===== src/rtl/alu_pkg.sv =====
// Shared definitions for the ALU result-capture path: widths, the Z buffer
// entry layout and the condition-flag helpers reused by condition-code logic.
package alu_pkg;

  localparam int WIDTH = 32;
  localparam int DEPTH = 2;

  typedef struct packed {
    logic [WIDTH-1:0] lo;
    logic [WIDTH-1:0] hi;
    logic             wide;
    logic             zero;
    logic             neg;
  } z_entry_t;

  // A narrow result is judged on the low word alone; alu_hi is meaningless then.
  function automatic logic flag_zero(input logic [WIDTH-1:0] lo,
                                     input logic [WIDTH-1:0] hi,
                                     input logic             wide);
    return (lo == '0) && (!wide || (hi == '0));
  endfunction

  function automatic logic flag_neg(input logic [WIDTH-1:0] lo,
                                    input logic [WIDTH-1:0] hi,
                                    input logic             wide);
    return wide ? hi[WIDTH-1] : lo[WIDTH-1];
  endfunction

endpackage


===== src/rtl/z_flag_gen.sv =====
// Zero/negative flag derivation for an incoming ALU result, evaluated on the
// push path so the flags are stored alongside the data.
module z_flag_gen
  import alu_pkg::*;
(
  input  logic [WIDTH-1:0] lo,
  input  logic [WIDTH-1:0] hi,
  input  logic             wide,
  output logic             zero,
  output logic             neg
);

  assign zero = flag_zero(lo, hi, wide);
  assign neg  = flag_neg(lo, hi, wide);

endmodule


===== src/rtl/alu_z_stage.sv =====
// Two-entry Z buffer between the ALU function units and the bus-drive logic;
// captures ZLow/ZHigh pairs with flags and presents the oldest over valid/ready.
module alu_z_stage
  import alu_pkg::*;
(
  input  logic             clk,
  input  logic             clr,
  input  logic             alu_valid,
  output logic             alu_ready,
  input  logic [WIDTH-1:0] alu_lo,
  input  logic [WIDTH-1:0] alu_hi,
  input  logic             alu_wide,
  input  logic             flush,
  output logic             z_valid,
  input  logic             z_ready,
  output logic [WIDTH-1:0] zlo_out,
  output logic [WIDTH-1:0] zhi_out,
  output logic             z_zero,
  output logic             z_neg,
  output logic [1:0]       z_count
);

  z_entry_t   mem [DEPTH];
  z_entry_t   new_entry;
  z_entry_t   head;
  logic       wr_ptr;
  logic       rd_ptr;
  logic [1:0] count;
  logic       push;
  logic       pop;
  logic       in_zero;
  logic       in_neg;

  z_flag_gen u_flag (
    .lo   (alu_lo),
    .hi   (alu_hi),
    .wide (alu_wide),
    .zero (in_zero),
    .neg  (in_neg)
  );

  // Handshakes depend on registered count only, so z_ready never reaches alu_ready.
  assign alu_ready = (count != 2'(DEPTH));
  assign z_valid   = (count != 2'd0);
  assign push      = alu_valid & alu_ready;
  assign pop       = z_valid & z_ready;

  always_comb begin
    new_entry      = '0;
    new_entry.lo   = alu_lo;
    new_entry.hi   = alu_wide ? alu_hi : '0;
    new_entry.wide = alu_wide;
    new_entry.zero = in_zero;
    new_entry.neg  = in_neg;
  end

  always_ff @(posedge clk) begin
    if (!clr || flush) begin
      wr_ptr <= 1'b0;
      rd_ptr <= 1'b0;
      count  <= 2'd0;
    end else begin
      if (push) wr_ptr <= ~wr_ptr;
      if (pop)  rd_ptr <= ~rd_ptr;
      case ({push, pop})
        2'b10:   count <= count + 2'd1;
        2'b01:   count <= count - 2'd1;
        default: count <= count;
      endcase
    end
  end

  // Storage carries no reset; entries outside the occupied window are never shown.
  always_ff @(posedge clk) begin
    if (clr && !flush && push) mem[wr_ptr] <= new_entry;
  end

  assign head    = mem[rd_ptr];
  assign zlo_out = z_valid ? head.lo : '0;
  assign zhi_out = (z_valid && head.wide) ? head.hi : '0;
  assign z_zero  = z_valid & head.zero;
  assign z_neg   = z_valid & head.neg;
  assign z_count = count;

endmodule


===== config.mk =====
export PLATFORM = asap7
export DESIGN_NAME = alu_z_stage
export DESIGN_NICKNAME = d
export VERILOG_FILES = /design/src/rtl/alu_pkg.sv /design/src/rtl/z_flag_gen.sv /design/src/rtl/alu_z_stage.sv
export SDC_FILE = /design/constraint.sdc
export NUM_CORES = 1
export LEC_CHECK = 0
export ABC_CLOCK_PERIOD_IN_PS = 370
export BUFFER_PORTS_ARGS = -buffer_cell BUFx4_ASAP7_75t_R
export CAP_MARGIN = 0
export CORE_MARGIN = 1.5
export CORE_UTILIZATION = 60
export CORNER = TC
export CTS_BUF_LIST = BUFx16f_ASAP7_75t_R
export CTS_CLUSTER_DIAMETER = 50
export DETAILED_ROUTE_END_ITERATION = 8
export PLACE_DENSITY = 0.85
export SYNTH_ARGS = -nofsm -noshare
export SYNTH_HDL_FRONTEND = slang
export SYNTH_SLANG_ARGS = --single-unit

===== constraint.sdc =====
# times in ps, capacitances in fF
create_clock -name clk -period 370 [get_ports clk]
set_input_delay 74 -clock clk [delete_from_list [all_inputs] [get_ports clk]]
set_output_delay 74 -clock clk [all_outputs]
set_load 1 [all_outputs]

Word-level counts from Yosys, hierarchy flattened
Memories as Yosys holds them, arrays and structs flattened. A register that Yosys moved wholly into a read port is not among the register bits.
Cells that the tools add are included.
{"block": "classes", "add_sub_neg": 2, "eq_ne": 3, "mux": 9, "bitwise": 6, "reduce_logical": 13}
{"operator": "$mux 32", "n": 3}
{"operator": "$logic_not 32->1", "n": 2}
{"operator": "$mux 1", "n": 5}
{"operator": "$and 1x1->1", "n": 4}
{"operator": "$logic_and 1x1->1", "n": 4}
{"operator": "$pmux 2 s2", "n": 1}
{"operator": "$reduce_bool 2->1", "n": 2}
{"operator": "$logic_not 1->1", "n": 3}
{"operator": "$add 2x1->2 const B", "n": 1}
{"operator": "$eq 2x1->1 const B", "n": 1}
{"operator": "$eq 2x2->1 const B", "n": 1}
{"operator": "$logic_or 1x1->1", "n": 2}
{"operator": "$ne 2x2->1 const B", "n": 1}
{"operator": "$not 1->1", "n": 2}
{"operator": "$sub 2x1->2 const B", "n": 1}
{"block": "word_totals", "ff_bits": 4, "ramBits": 134, "in_bits": 70, "out_inout_bits": 70, "wordCells": 37, "n_memories": 1}
{"name": "mem", "words": 2, "width": 67, "read_ports": 1, "rd_clocked_by_memory_dff": 1, "write_ports": 1, "line_no": "alu_z_stage.sv:23", "text": "z_entry_t mem [DEPTH];"}

Logic depth before layout (Yosys ltp)
Gate-level depths: netlist (run 1).
{"block": "logic_depth", "word_depth": 5, "ltp_mapped": 7, "ltp_nobuf": 5}

By module
From an unflattened synthesis (run 1), not the netlist that was laid out.
{"block": "hier_totals", "cells_unflattened": 830, "area_unflattened_um2": 99.611}
{"module": "alu_z_stage", "instances": 1, "cells_each": 808, "area_each_um2": 97.322, "seq_area_each_um2": 40.532}
{"module": "z_flag_gen", "instances": 1, "cells_each": 22, "area_each_um2": 2.289, "seq_area_each_um2": 0.000}

Worst setup path after synthesis (run 1)
OpenSTA, ideal clock, no wires.
{"block": "synth_path", "path_kind": "reg-to-output", "from": "register with a tool-made name", "to": "output zhi_out[10]", "arrival_ps": 198.9, "required_ps": 296.0, "setup_slack_ps": 97.1, "stages_incl_launch_ff": 6, "n_path_buf": 3, "path_cell_list": "DFFHQNx1 BUFx2 BUFx2 BUFx2 NAND2x1 OA211x2"}
{"element": "end: declaration", "line_no": "alu_z_stage.sv:17", "text": "output logic [WIDTH-1:0] zhi_out,"}

==> summary.md, run 1 <==
| Metric | Value |
|---|---|
| Total number of clock tree sinks | `139` |
| Final estimated routing congestion in global placement | `0.5824` |
| Sum of negative setup slack | `-135.3 ps` |
| Capturing element type of the critical path | `output pin` |
| Layout Nets | `940` |
| Critical path class | `flop to output pin` |
| Portion of synthesized cell area occupied by the leading cell type | `a little over two fifths` |
| Slew margin rel. | `between 40% and 50%` |
| Leakage power | `0.1189 uW` |
| Final Max Slew Viols | `0` |
| Share of synthesized flip-flops with an asynchronous set or reset | `0%` |
| Worst Setup Slack, final | `-10.34 ps` |
| Seq/Total Area, Yosys | `a little over two fifths` |
| Commonest cells in the netlist | `DFFHQNx1_ASAP7_75t_R, INVx1_ASAP7_75t_R, AO21x1_ASAP7_75t_R, NAND2x1_ASAP7_75t_R, OA211x2_ASAP7_75t_R` |
| Max-cap violation count | `0` |
| Total non-filler cell area in the finished layout | `roughly 110 um^2` |
| Share of post-route cells with drive strength above 1 | `approximately two fifths` |
| Worst-skew pair later-pin latency | `about 60 ps` |
| # rows | `45` |
| GR Util All Layers | `about a tenth` |
| Floorplan die width | `15.53 um` |
| Shortest period the worst path allows | `380.3 ps` |
| Clock-pin transition on the worst setup and hold timing paths | `about 12 ps` |
| Flops & latches, synth | `around 140` |
| Final period utilization | `102.8%` |
| Core occupancy in the finished layout | `between 70% and 80%` |
| DP Area | `approximately 110 um^2` |
| Global-route wire length before repair | `approximately 3300 um` |
| Class of the worst hold path | `input pin to flop` |
| Remaining Overflow, GRT | `0` |
| Total routed wire length on the M2 layer | `about 750 um` |
| Summed instance area of the synthesized netlist | `between 90 and 100 um^2` |
| Final Hold Slack | `approximately 46 ps` |
| Unrepaired setup endpoints after global routing | `yes` |
| WL per Instance | `2.172 um` |
| Final hold violations | `0` |
| Leading register cell type out of synthesis | `DFFHQNx1_ASAP7_75t_R` |
| # DRC | `0` |
| Total number of vias | `7104` |
| Number of clock buffers inserted by TritonCTS | `17` |
| Vias in the first global route | `6609` |
| Drt first pass iters | `4` |
| Total Die Area | `approximately 240 um^2` |
| Critical Path Start Type | `flop` |
| DR vias/cell | `around 7.3` |
| Number of distinct library cells after synthesis | `25` |
| Pwr dens | `approximately 13000 nW/um^2` |
| Clock Root Buffer | `BUFx16f_ASAP7_75t_R` |
| Initial Utilization | `about 62%` |
| Most area-hungry cell type in the Yosys netlist | `DFFHQNx1_ASAP7_75t_R` |
| Peak VDD IR | `approximately 0.0046 V` |
| Max layer used | `M5` |
| Arrival time worst endpoint | `~300 ps` |
| Gate Count Post-Synth | `751` |
| Largest net degree at the start of global routing | `77` |
| Die extent in y | `about 16 um` |
| Number of top-level pins | `140` |
| Transition time at the pin with the least slew margin | `about 170 ps` |
| Clk_skew | `approximately 7.2 ps` |
| Post-synthesis net count | `821` |
| Wire length on M3 | `around 1000 um` |
| Maximum clock rate | `between 2000 and 3000 MHz` |
| CTS tree | `built` |
| Initial detailed-routing violation count | `between 200 and 250` |
| I/O Buffers | `139` |
| Syn-to-layout area delta | `21.86%` |
| Detailed-route wire length | `2113 um` |
| Post-Syn Area per Cell | `0.1254 um^2` |
| Status | `complete, but fails checks` |
| Crit-path max FO | `76` |
| YS warnings | `1` |
| Data required time of the worst path | `a little under 300 ps` |
| Antenna diode count | `0` |
| Antenna Nets Post-Route | `0` |
| Sum of net half-perimeters after detailed placement | `approximately 1400 um` |
| M4 WL post-DR | `between 200 and 250 um` |
| Core box area | `around 150 um^2` |
| Leading cell type by number of instances after synthesis | `DFFHQNx1_ASAP7_75t_R` |
| H-Tree Level Count | `4` |
| Failing checks | `negative setup slack` |
| Max clock buf depth | `2` |
| # setup viols final | `19` |
| Largest cells by area after synthesis | `DFFHQNx1_ASAP7_75t_R, OA211x2_ASAP7_75t_R, AO21x1_ASAP7_75t_R` |
logic make-up after synthesis:
kind of cell | Yosys count | share of synthesized area (%)
XOR/XNOR | 1 | 0.1703
AO/OA/AOI/OAI | 211 | 22.96
flip-flops | 139 | 43.04
AND/OR/NAND/NOR | 238 | 22.65
buffers and inverters | 162 | 11.18
stage by stage:
stage | setup WS, ps | total power (uW) | instances
2_1_floorplan | 97.11 | 803.6 | 751
3_3_place_gp | 43.14 | 853.2 | 934
3_5_place_dp | 34.21 | 858.2 | 934
4_1_cts | 0.01990 | 1452 | 969
5_1_grt | -4.016 | 1482 | 973
6_report | -10.34 | 1450 | 973
sequential cells by signal, summed over array words and instances (netlist names), named ones only:
name	count
mem	134
z_count	2
rd_ptr	1
wr_ptr	1
report_power, final:
group	switching, uW	leakage [uW]	internal (uW)
Sequential	42.7	0.0316	577
Combinational	101	0.0759	135
Clock	201	0.0114	394
Total	345	0.119	1110
critical path, cell delays in order, from the launching register on:
cell and delay [ps]:
DFFHQNx3_ASAP7_75t_R 82, BUFx10_ASAP7_75t_R 46, OA211x2_ASAP7_75t_R 58, BUFx4_ASAP7_75t_R 27
final cells by class:
type                            count  area (um^2)
Sequential cell                   139        40.56
Fill cell                         728        36.80
Tap cell                           90        2.624
Clock buffer                       21        6.736
Inverter                          105        4.636
Timing Repair Buffer              154        15.94
Clock inverter                     11       0.6853
Multi-Input combinational cell    453        43.58
repair_timing:
| item | 4_1_cts | 5_1_grt |
|---|---|---|
| pin swaps | 2 | 1 |
| setup buffers | 0 | 4 |
| cloned | 3 | 0 |
| resized for setup | 3 | 4 |
| hold buffers | 0 | 0 |
| endpoints found under the setup margin | 32 | 53 |
cell usage in the layout (no fill, tap or decap):
| cell type | count |
|---|---|
| AND2x2_ASAP7_75t_R | 41 |
| AND3x1_ASAP7_75t_R | 64 |
| AND3x2_ASAP7_75t_R | 2 |
| AO21x1_ASAP7_75t_R | 81 |
| AO21x2_ASAP7_75t_R | 54 |
| AO31x2_ASAP7_75t_R | 2 |
| AO32x1_ASAP7_75t_R | 1 |
| AOI21x1_ASAP7_75t_R | 1 |
| BUFx10_ASAP7_75t_R | 2 |
| BUFx16f_ASAP7_75t_R | 21 |
| BUFx3_ASAP7_75t_R | 9 |
| BUFx4_ASAP7_75t_R | 139 |
| BUFx4f_ASAP7_75t_R | 1 |
| BUFx6f_ASAP7_75t_R | 3 |
| DFFHQNx1_ASAP7_75t_R | 138 |
| DFFHQNx3_ASAP7_75t_R | 1 |
| INVx1_ASAP7_75t_R | 105 |
| INVx2_ASAP7_75t_R | 6 |
| INVx3_ASAP7_75t_R | 4 |
| INVx4_ASAP7_75t_R | 1 |
| NAND2x1_ASAP7_75t_R | 70 |
| NAND2x2_ASAP7_75t_R | 2 |
| NAND3x1_ASAP7_75t_R | 2 |
| NOR2x1_ASAP7_75t_R | 36 |
| OA211x2_ASAP7_75t_R | 70 |
| OA21x2_ASAP7_75t_R | 5 |
| OR2x2_ASAP7_75t_R | 1 |
| OR3x1_ASAP7_75t_R | 3 |
| OR4x1_ASAP7_75t_R | 11 |
| OR5x1_ASAP7_75t_R | 6 |
| XNOR2x2_ASAP7_75t_R | 1 |
worst paths after layout:
path	slack (ps)	start	cells past startpoint	end
max	-10	flop	3	zlo_out[16]
min	46	alu_lo[28]	2	mem[0][63]
max reg2reg	49	z_count[0]	7	mem[0][66]
min reg2reg	66	mem[1][16]	2	mem[1][16]
layer usage:
| layer | vias up | GRT usage, % |
|---|---|---|
| M3 | 532 | 20.53 |
| M4 | 100 | 3.784 |
| M2 | 3730 | 22.91 |
| M1 | 2742 | - |
| M6 | 0 | 0 |
| M5 | 0 | 4.283 |
| M7 | - | 0 |
No activity file was read; power rests on OpenSTA's default activity.
==> run 2, diff against run 1 <==
--- a/config.mk
+++ b/config.mk
@@ -6,7 +6,7 @@
 export NUM_CORES = 1
 export LEC_CHECK = 0
 export ABC_CLOCK_PERIOD_IN_PS = 370
-export BUFFER_PORTS_ARGS = -buffer_cell BUFx4_ASAP7_75t_R
+export BUFFER_PORTS_ARGS = -buffer_cell BUFx3_ASAP7_75t_R
 export CAP_MARGIN = 0
 export CORE_MARGIN = 1.5
 export CORE_UTILIZATION = 60
==> summary.md, run 2 (synthesis gave the netlist of run 1 again) <==
| Metric | Value |
|---|---|
| WL per Instance | `2.116 um (was 2.172 um)` |
| # setup viols final | `28 (was 19)` |
| Pwr dens | `12390 nW/um^2 (was 12640 nW/um^2)` |
| Remaining Overflow, GRT | `0 (unchanged)` |
| Shortest period the worst path allows | `381.2 ps (was 380.3 ps)` |
| Pre-CTS WS | `45.75 ps (was 34.21 ps)` |
| Number of top-level pins | `140 (unchanged)` |
| Antenna diode count | `0 (unchanged)` |
| Antenna Nets Post-Route | `0 (unchanged)` |
| Leakage power | `0.1135 uW (was 0.1189 uW)` |
| Core box area | `151.6 um^2 (unchanged)` |
| Number of flip-flops in the largest register | `134 (unchanged)` |
| Clock Root Buffer | `BUFx16f_ASAP7_75t_R (unchanged)` |
| Total number of clock tree sinks | `139 (unchanged)` |
| Share of post-route cells with drive strength above 1 | `41.00% (was 41.34%)` |
| H-Tree Level Count | `4 (unchanged)` |
| GR Util All Layers | `10.20% (was 10.52%)` |
| Initial Utilization | `62.14% (unchanged)` |
| Hold Path End | `mem[0][52] (was mem[0][63])` |
| Final hold violations | `0 (unchanged)` |
| DR vias/cell | `7.269 (was 7.301)` |
| Arrival time worst endpoint | `307 ps (was 306 ps)` |
| Core occupancy in the finished layout | `73.55% (was 75.72%)` |
| Most common library cell in the layout ignoring fill and taps | `BUFx3_ASAP7_75t_R (was BUFx4_ASAP7_75t_R)` |
| Hold Crit Start | `alu_lo[17] (was alu_lo[28])` |
| Class of the worst hold path | `input pin to flop (unchanged)` |
| Worst-skew pair later-pin latency | `58 ps (was 60 ps)` |
| Global-route wire length before repair | `3251 um (was 3315 um)` |
| I/O Buffers | `139 (unchanged)` |
| # DRC | `0 (unchanged)` |
| Largest net degree at the start of global routing | `115 (was 77)` |
| Terminus of the critical flop-to-flop path | `mem[1][30] (was mem[0][66])` |
| Worst Setup Slack, final | `-11.22 ps (was -10.34 ps)` |
| Total number of vias | `7036 (was 7104)` |
| Crit-path max FO | `114 (was 76)` |
| Slew margin rel. | `52.65% (was 46.15%)` |
| Data required time of the worst path | `296 ps (about the same)` |
| CTS tree | `built (unchanged)` |
| Commonest cells after routing, fill and taps aside | `BUFx3_ASAP7_75t_R, DFFHQNx1_ASAP7_75t_R, INVx1_ASAP7_75t_R (was BUFx4_ASAP7_75t_R, DFFHQNx1_ASAP7_75t_R, INVx1_ASAP7_75t_R)` |
| Register Area | `40.58 um^2 (was 40.56 um^2)` |
| Drt first pass iters | `4 (unchanged)` |
| Die extent in y | `15.53 um (unchanged)` |
| Final period utilization | `103.0% (was 102.8%)` |
| Initial detailed-routing violation count | `276 (was 212)` |
| Cts hold-fix bufs | `0 (unchanged)` |
| Vias in the first global route | `6706 (was 6609)` |
| Max clock buf depth | `2 (unchanged)` |
| Max-cap violation count | `0 (unchanged)` |
| Capturing element type of the critical path | `output pin (unchanged)` |
| Total Die Area | `241.1 um^2 (unchanged)` |
| Clk_skew | `5.570 ps (was 7.159 ps)` |
| Register with the highest flop count | `mem (unchanged)` |
| # rows | `45 (unchanged)` |
| Layout Nets | `936 (was 940)` |
| Critical path class | `flop to output pin (unchanged)` |
| Peak VDD IR | `0.004442 V (was 0.004574 V)` |
| Fill cells | `757 (was 728)` |
| Reg2Reg Launch Point | `z_count[0] (unchanged)` |
| Final Max Slew Viols | `0 (unchanged)` |
| Final estimated routing congestion in global placement | `0.5750 (was 0.5824)` |
| Floorplan die width | `15.53 um (unchanged)` |
| Clock-pin transition on the worst setup and hold timing paths | `11 ps (was 12 ps)` |
| Depth of the worst hold-timing path | `2 (unchanged)` |
| Number of clock buffers inserted by TritonCTS | `17 (unchanged)` |
| Area of combinational cells with multiple inputs | `43.35 um^2 (was 43.58 um^2)` |
| Transition time at the pin with the least slew margin | `151.5 ps (was 172.3 ps)` |
| Logic depth of the worst register-to-register path | `6 (was 7)` |
| Detailed-route wire length | `2048 um (was 2113 um)` |
| Critical Path Start Type | `flop (unchanged)` |
| Sum of net half-perimeters after detailed placement | `1382 um (was 1385 um)` |
| Failing checks | `negative setup slack (unchanged)` |
| Status | `complete, but fails checks (unchanged)` |
| Syn-to-layout area delta | `18.36% (was 21.86%)` |
| Final Hold Slack | `39.79 ps (was 46.11 ps)` |
| Maximum clock rate | `2623 MHz (was 2629 MHz)` |
| Reg2reg setup slack | `81 ps (was 49 ps)` |
==> run 2: changes by cell type in the layout (fill, tap and decap cells not counted), moves of 3 or more <==
cell	change
BUFx4_ASAP7_75t_R	-139
BUFx3_ASAP7_75t_R	+137
INVx2_ASAP7_75t_R	+4
BUFx16f_ASAP7_75t_R	-3
INVx3_ASAP7_75t_R	-3
==> run 2: how the worst max path moves through the flow <==
stage / startpoint / end / slack, ps / cells past startpoint
after detailed placement: z_count[0] / zhi_out[27] / 46 / 4
final: flop / zhi_out[15] / -11 / 3
after floorplan: flop / zhi_out[10] / 97 / 5
after global routing: flop / zhi_out[31] / -10 / 4
after CTS: flop / zhi_out[31] / 4 / 4
after global placement: z_count[0] / zhi_out[27] / 55 / 4
==> run 2: report_power, final <==
part           leakage, uW  internal (uW)  total [uW]  switching (uW)
registers           0.0317            577         620            42.9
clock network      0.00985            339         532             193
logic               0.0720            129         229            99.4
total                0.113           1050        1380             335
==> run 2: worst max-delay path, cell delays in order, from the launching register on <==
cell,delay (ps)
DFFHQNx3_ASAP7_75t_R,85
BUFx12f_ASAP7_75t_R,42
OA211x2_ASAP7_75t_R,63
BUFx3_ASAP7_75t_R,20
==> run 2: area by class of cell <==
| type | count | share of cell area [%] |
|---|---|---|
| well taps | 90 | 2.354 |
| clock inverters | 13 | 0.6671 |
| repair buffers | 152 | 12.35 |
| multi-input cells | 451 | 38.89 |
| clock buffers | 18 | 5.180 |
| flip-flops and latches | 139 | 36.40 |
| inverters | 105 | 4.160 |
==> run 2: metal layers <==
metal	up-vias	GRT usage [%]	wire length (um)
M5	0	4.183	112
M2	3726	22.17	737
M7	-	0	0
M4	100	3.429	226
M1	2727	-	-
M3	483	20.07	972
M6	0	0	0
==> run 2: what timing repair did <==
action | 4_1_cts | 5_1_grt
pin swaps | 1 | 3
setup endpoints to repair | 32 | 43
cloned | 1 | 0
setup buffers | 0 | 0
gates resized for setup | 1 | 3
==> run 2: metrics by stage <==
step | power [uW] | TNS, ps | instance area (um^2) | std cells
final | 1381 | -206.4 | 111.5 | 968
after global placement | 848.8 | 0 | 104.6 | 936
after floorplan | 803.6 | 0 | 94.17 | 751
after CTS | 1382 | 0 | 111.3 | 968
after global routing | 1413 | -167.7 | 111.5 | 968
after detailed placement | 853.9 | 0 | 104.6 | 936
==> run 3, diff against run 2 <==
--- a/config.mk
+++ b/config.mk
@@ -15,6 +15,9 @@
 export CTS_CLUSTER_DIAMETER = 50
 export DETAILED_ROUTE_END_ITERATION = 8
 export PLACE_DENSITY = 0.85
+export SETUP_SLACK_MARGIN = 2.0
 export SYNTH_ARGS = -nofsm -noshare
 export SYNTH_HDL_FRONTEND = slang
+export SYNTH_HIERARCHICAL = 1
+export SYNTH_MINIMUM_KEEP_SIZE = 0
 export SYNTH_SLANG_ARGS = --single-unit
==> summary.md, run 3 <==
| Metric | Value |
|---|---|
| Sum of net half-perimeters after detailed placement | `1458 um (was 1382 um)` |
| Worst-skew pair later-pin latency | `59 ps (was 58 ps)` |
| Final period utilization | `98.36% (was 103.0%)` |
| Final hold violations | `0 (unchanged)` |
| Register Area | `40.56 um^2 (was 40.58 um^2)` |
| Gate Count Post-Synth | `830 (was 751)` |
| Antenna Nets Post-Route | `0 (unchanged)` |
| Share of synthesized flip-flops with an asynchronous set or reset | `0% (unchanged)` |
| H-Tree Level Count | `4 (unchanged)` |
| Maximum clock rate | `2748 MHz (was 2623 MHz)` |
| Shortest period the worst path allows | `363.9 ps (was 381.2 ps)` |
| Data required time of the worst path | `296 ps (about the same)` |
| Crit-path max FO | `64 (was 114)` |
| Die extent in y | `15.88 um (was 15.53 um)` |
| Final estimated routing congestion in global placement | `0.5708 (was 0.5750)` |
| Max-cap violation count | `0 (unchanged)` |
| I/O Buffers | `139 (unchanged)` |
| Depth of the worst hold-timing path | `2 (unchanged)` |
| DR vias/cell | `7.449 (was 7.269)` |
| Sum of negative setup slack | `0 ps (was -206.4 ps)` |
| # setup viols final | `0 (was 28)` |
| Status | `finished, final reports clean (was complete, but fails checks)` |
| WL per Instance | `2.192 um (was 2.116 um)` |
| Leading register cell type out of synthesis | `DFFHQNx1_ASAP7_75t_R (unchanged)` |
| Final Hold Slack | `39.04 ps (was 39.79 ps)` |
| Arrival time worst endpoint | `290 ps (was 307 ps)` |
| Biggest cell delay along the critical path | `82 ps (was 85 ps)` |
| # DRC | `0 (unchanged)` |
| Hold Crit Start | `alu_lo[5] (was alu_lo[17])` |
| Portion of synthesized cell area occupied by the leading cell type | `40.69% (was 43.04%)` |
| Cts hold-fix bufs | `0 (unchanged)` |
| Detailed-route wire length | `2280 um (was 2048 um)` |
| Reg2Reg Launch Point | `z_count[1] (was z_count[0])` |
| Layout Nets | `1003 (was 936)` |
| Post-Syn Area per Cell | `0.1200 um^2 (was 0.1254 um^2)` |
| Number of flip-flops in the largest register | `134 (unchanged)` |
| Syn-to-layout area delta | `17.56% (was 18.36%)` |
| YS warnings | `33 (was 1)` |
| Core box area | `163.1 um^2 (was 151.6 um^2)` |
| Terminus of the critical flop-to-flop path | `mem[1][65] (was mem[1][30])` |
| Share of post-route cells with drive strength above 1 | `44.61% (was 41.00%)` |
| Unrepaired setup endpoints after global routing | `yes` |
| Commonest cells in the netlist | `DFFHQNx1_ASAP7_75t_R, INVx1_ASAP7_75t_R, OA21x2_ASAP7_75t_R, NAND2x1_ASAP7_75t_R (was DFFHQNx1_ASAP7_75t_R, INVx1_ASAP7_75t_R, AO21x1_ASAP7_75t_R, NAND2x1_ASAP7_75t_R, OA211x2_ASAP7_75t_R)` |
| Clock Root Buffer | `BUFx16f_ASAP7_75t_R (unchanged)` |
| Antenna diode count | `0 (unchanged)` |
| Max clock buf depth | `2 (unchanged)` |
| Capturing element type of the critical path | `output pin (unchanged)` |
| Number of clock buffers inserted by TritonCTS | `17 (unchanged)` |
| Total number of clock tree sinks | `139 (unchanged)` |
| Register with the highest flop count | `mem (unchanged)` |
| # rows | `47 (was 45)` |
| Floorplan die width | `15.88 um (was 15.53 um)` |
| Total Die Area | `252.3 um^2 (was 241.1 um^2)` |
| Initial detailed-routing violation count | `206 (was 276)` |
| Reg2reg setup slack | `74 ps (was 81 ps)` |
| Peak VDD IR | `0.004481 V (was 0.004442 V)` |
| Seq/Total Area, Yosys | `40.69% (was 43.04%)` |
| Fill cells | `868 (was 757)` |
| Slew margin rel. | `42.44% (was 52.65%)` |
| Largest cells by area after synthesis | `DFFHQNx1_ASAP7_75t_R, OA211x2_ASAP7_75t_R, OA21x2_ASAP7_75t_R (was DFFHQNx1_ASAP7_75t_R, OA211x2_ASAP7_75t_R, AO21x1_ASAP7_75t_R)` |
| Number of top-level pins | `140 (unchanged)` |
| Summed instance area of the synthesized netlist | `99.61 um^2 (was 94.17 um^2)` |
| Family with the most delay on the worst path | `flip-flops (unchanged)` |
| Clock-pin transition on the worst setup and hold timing paths | `12 ps (was 11 ps)` |
| Buffers plus inverters on the worst setup path | `2 (unchanged)` |
| Clk_skew | `5.105 ps (was 5.570 ps)` |
| List of cells traversed by the critical path | `BUFx8 -> OA211x2 -> BUFx3 (was BUFx12f -> OA211x2 -> BUFx3)` |
| Most common library cell in the layout ignoring fill and taps | `BUFx3_ASAP7_75t_R (unchanged)` |
| Commonest cells after routing, fill and taps aside | `BUFx3_ASAP7_75t_R, INVx1_ASAP7_75t_R, DFFHQNx1_ASAP7_75t_R (was BUFx3_ASAP7_75t_R, DFFHQNx1_ASAP7_75t_R, INVx1_ASAP7_75t_R)` |
| Pwr dens | `12890 nW/um^2 (was 12390 nW/um^2)` |
| Class of the worst hold path | `input pin to flop (unchanged)` |
| GR Util All Layers | `10.81% (was 10.20%)` |
| Remaining Overflow, GRT | `0 (unchanged)` |
| Largest net degree at the start of global routing | `69 (was 115)` |
| Hold Path End | `mem[0][40] (was mem[0][52])` |
| Logic depth of the worst register-to-register path | `5 (was 6)` |
| Drt first pass iters | `4 (unchanged)` |
| Most area-hungry cell type in the Yosys netlist | `DFFHQNx1_ASAP7_75t_R (unchanged)` |
| Slowest-stage cell, CP | `DFFHQNx3_ASAP7_75t_R (unchanged)` |
| Global-route wire length before repair | `3502 um (was 3251 um)` |
| Leakage power | `0.1163 uW (was 0.1135 uW)` |
| Vias in the first global route | `7045 (was 6706)` |
| Flops & latches, synth | `139 (unchanged)` |
| Area of combinational cells with multiple inputs | `46.69 um^2 (was 43.35 um^2)` |
| Final Max Slew Viols | `0 (unchanged)` |
| Post-CTS Setup Inserts | `0 (unchanged)` |
| Post-synthesis net count | `900 (was 821)` |
| Initial Utilization | `61.08% (was 62.14%)` |
| Total number of vias | `7747 (was 7036)` |
| Critical Path Start Type | `flop (unchanged)` |
| Critical path class | `flop to output pin (unchanged)` |
| Transition time at the pin with the least slew margin | `184.2 ps (was 151.5 ps)` |
| Number of distinct library cells after synthesis | `27 (was 25)` |
| CTS tree | `built (unchanged)` |
[run 3: area by class of cell]
| class | count | share of cell area (%) |
|---|---|---|
| Clock buffer | 19 | 5.204 |
| Clock inverter | 13 | 0.7470 |
| Inverter | 141 | 5.329 |
| Multi-Input combinational cell | 482 | 39.87 |
| Sequential cell | 139 | 34.64 |
| Tap cell | 94 | 2.341 |
| Timing Repair Buffer | 152 | 11.88 |
[run 3: routing by layer]
| metal | global-route usage, % | part of all wire [%] | up-vias | wire length, um |
|---|---|---|---|---|
| M7 | 0 | 0 | - | 0 |
| M6 | 0 | 0 | 0 | 0 |
| M5 | 3.809 | 5.0 | 4 | 113 |
| M4 | 3.471 | 13 | 106 | 291 |
| M3 | 20.93 | 46 | 620 | 1054 |
| M2 | 24.62 | 36 | 4051 | 820 |
| M1 | - | - | 2966 | - |
[run 3: stage by stage]
step / power (uW) / worst slack [ps] / cell area (um^2) / cells / utilization (%)
6_report: 1510 / 6.079 / 117.1 / 1040 / 71.80
5_1_grt: 1542 / 1.442 / 117.1 / 1040 / 71.80
4_1_cts: 1509 / 8.312 / 117.0 / 1040 / 71.71
3_5_place_dp: 947.7 / 58.78 / 109.9 / 1007 / 67.37
3_3_place_gp: 945.0 / 66.36 / 109.9 / 1007 / 67.37
2_1_floorplan: 894.4 / 100.7 / 99.61 / 830 / -
[run 3: where the power goes]
part           internal [uW]  total [uW]  leakage (uW)  switching, uW
Sequential               612         656        0.0319           43.8
Clock                    360         568        0.0106            207
Combinational            160         286        0.0738            126
[run 3: how the worst max path moves through the flow]
stage                from          end  slack (ps)  depth (start not counted)
2_1_floorplan   alu_lo[5]    mem[0][1]         101                          6
3_3_place_gp   alu_lo[26]    mem[0][1]          66                          7
3_5_place_dp   z_count[1]   zhi_out[1]          59                          4
4_1_cts        z_count[1]  zhi_out[15]           8                          4
5_1_grt        z_count[1]   zhi_out[1]           1                          4
6_report             flop  zlo_out[25]           6                          3
[run 3: timing repair]
action	CTS	global route
pin swaps	1	8
endpoints found under the hold margin	0	0
endpoints found under the setup margin	32	40
cloned	1	0
gates resized for setup	0	4
[run 3: cell families after synthesis]
| logic type | Yosys count | synth area share (%) |
|---|---|---|
| buffers and inverters | 210 | 12.56 |
| xor gates and xnor gates | 1 | 0.1610 |
| AOI/OAI and AO/OA | 212 | 22.51 |
| DFF | 139 | 40.69 |
| and+or+nand+nor | 268 | 24.08 |
[run 3: worst reg2reg max path, stage delays in order, from the launching register on]
cell and delay [ps]:
DFFHQNx1_ASAP7_75t_R 69, INVx3_ASAP7_75t_R 22, AO21x2_ASAP7_75t_R 29, BUFx3_ASAP7_75t_R 83, OR3x1_ASAP7_75t_R 54, OA21x2_ASAP7_75t_R 22
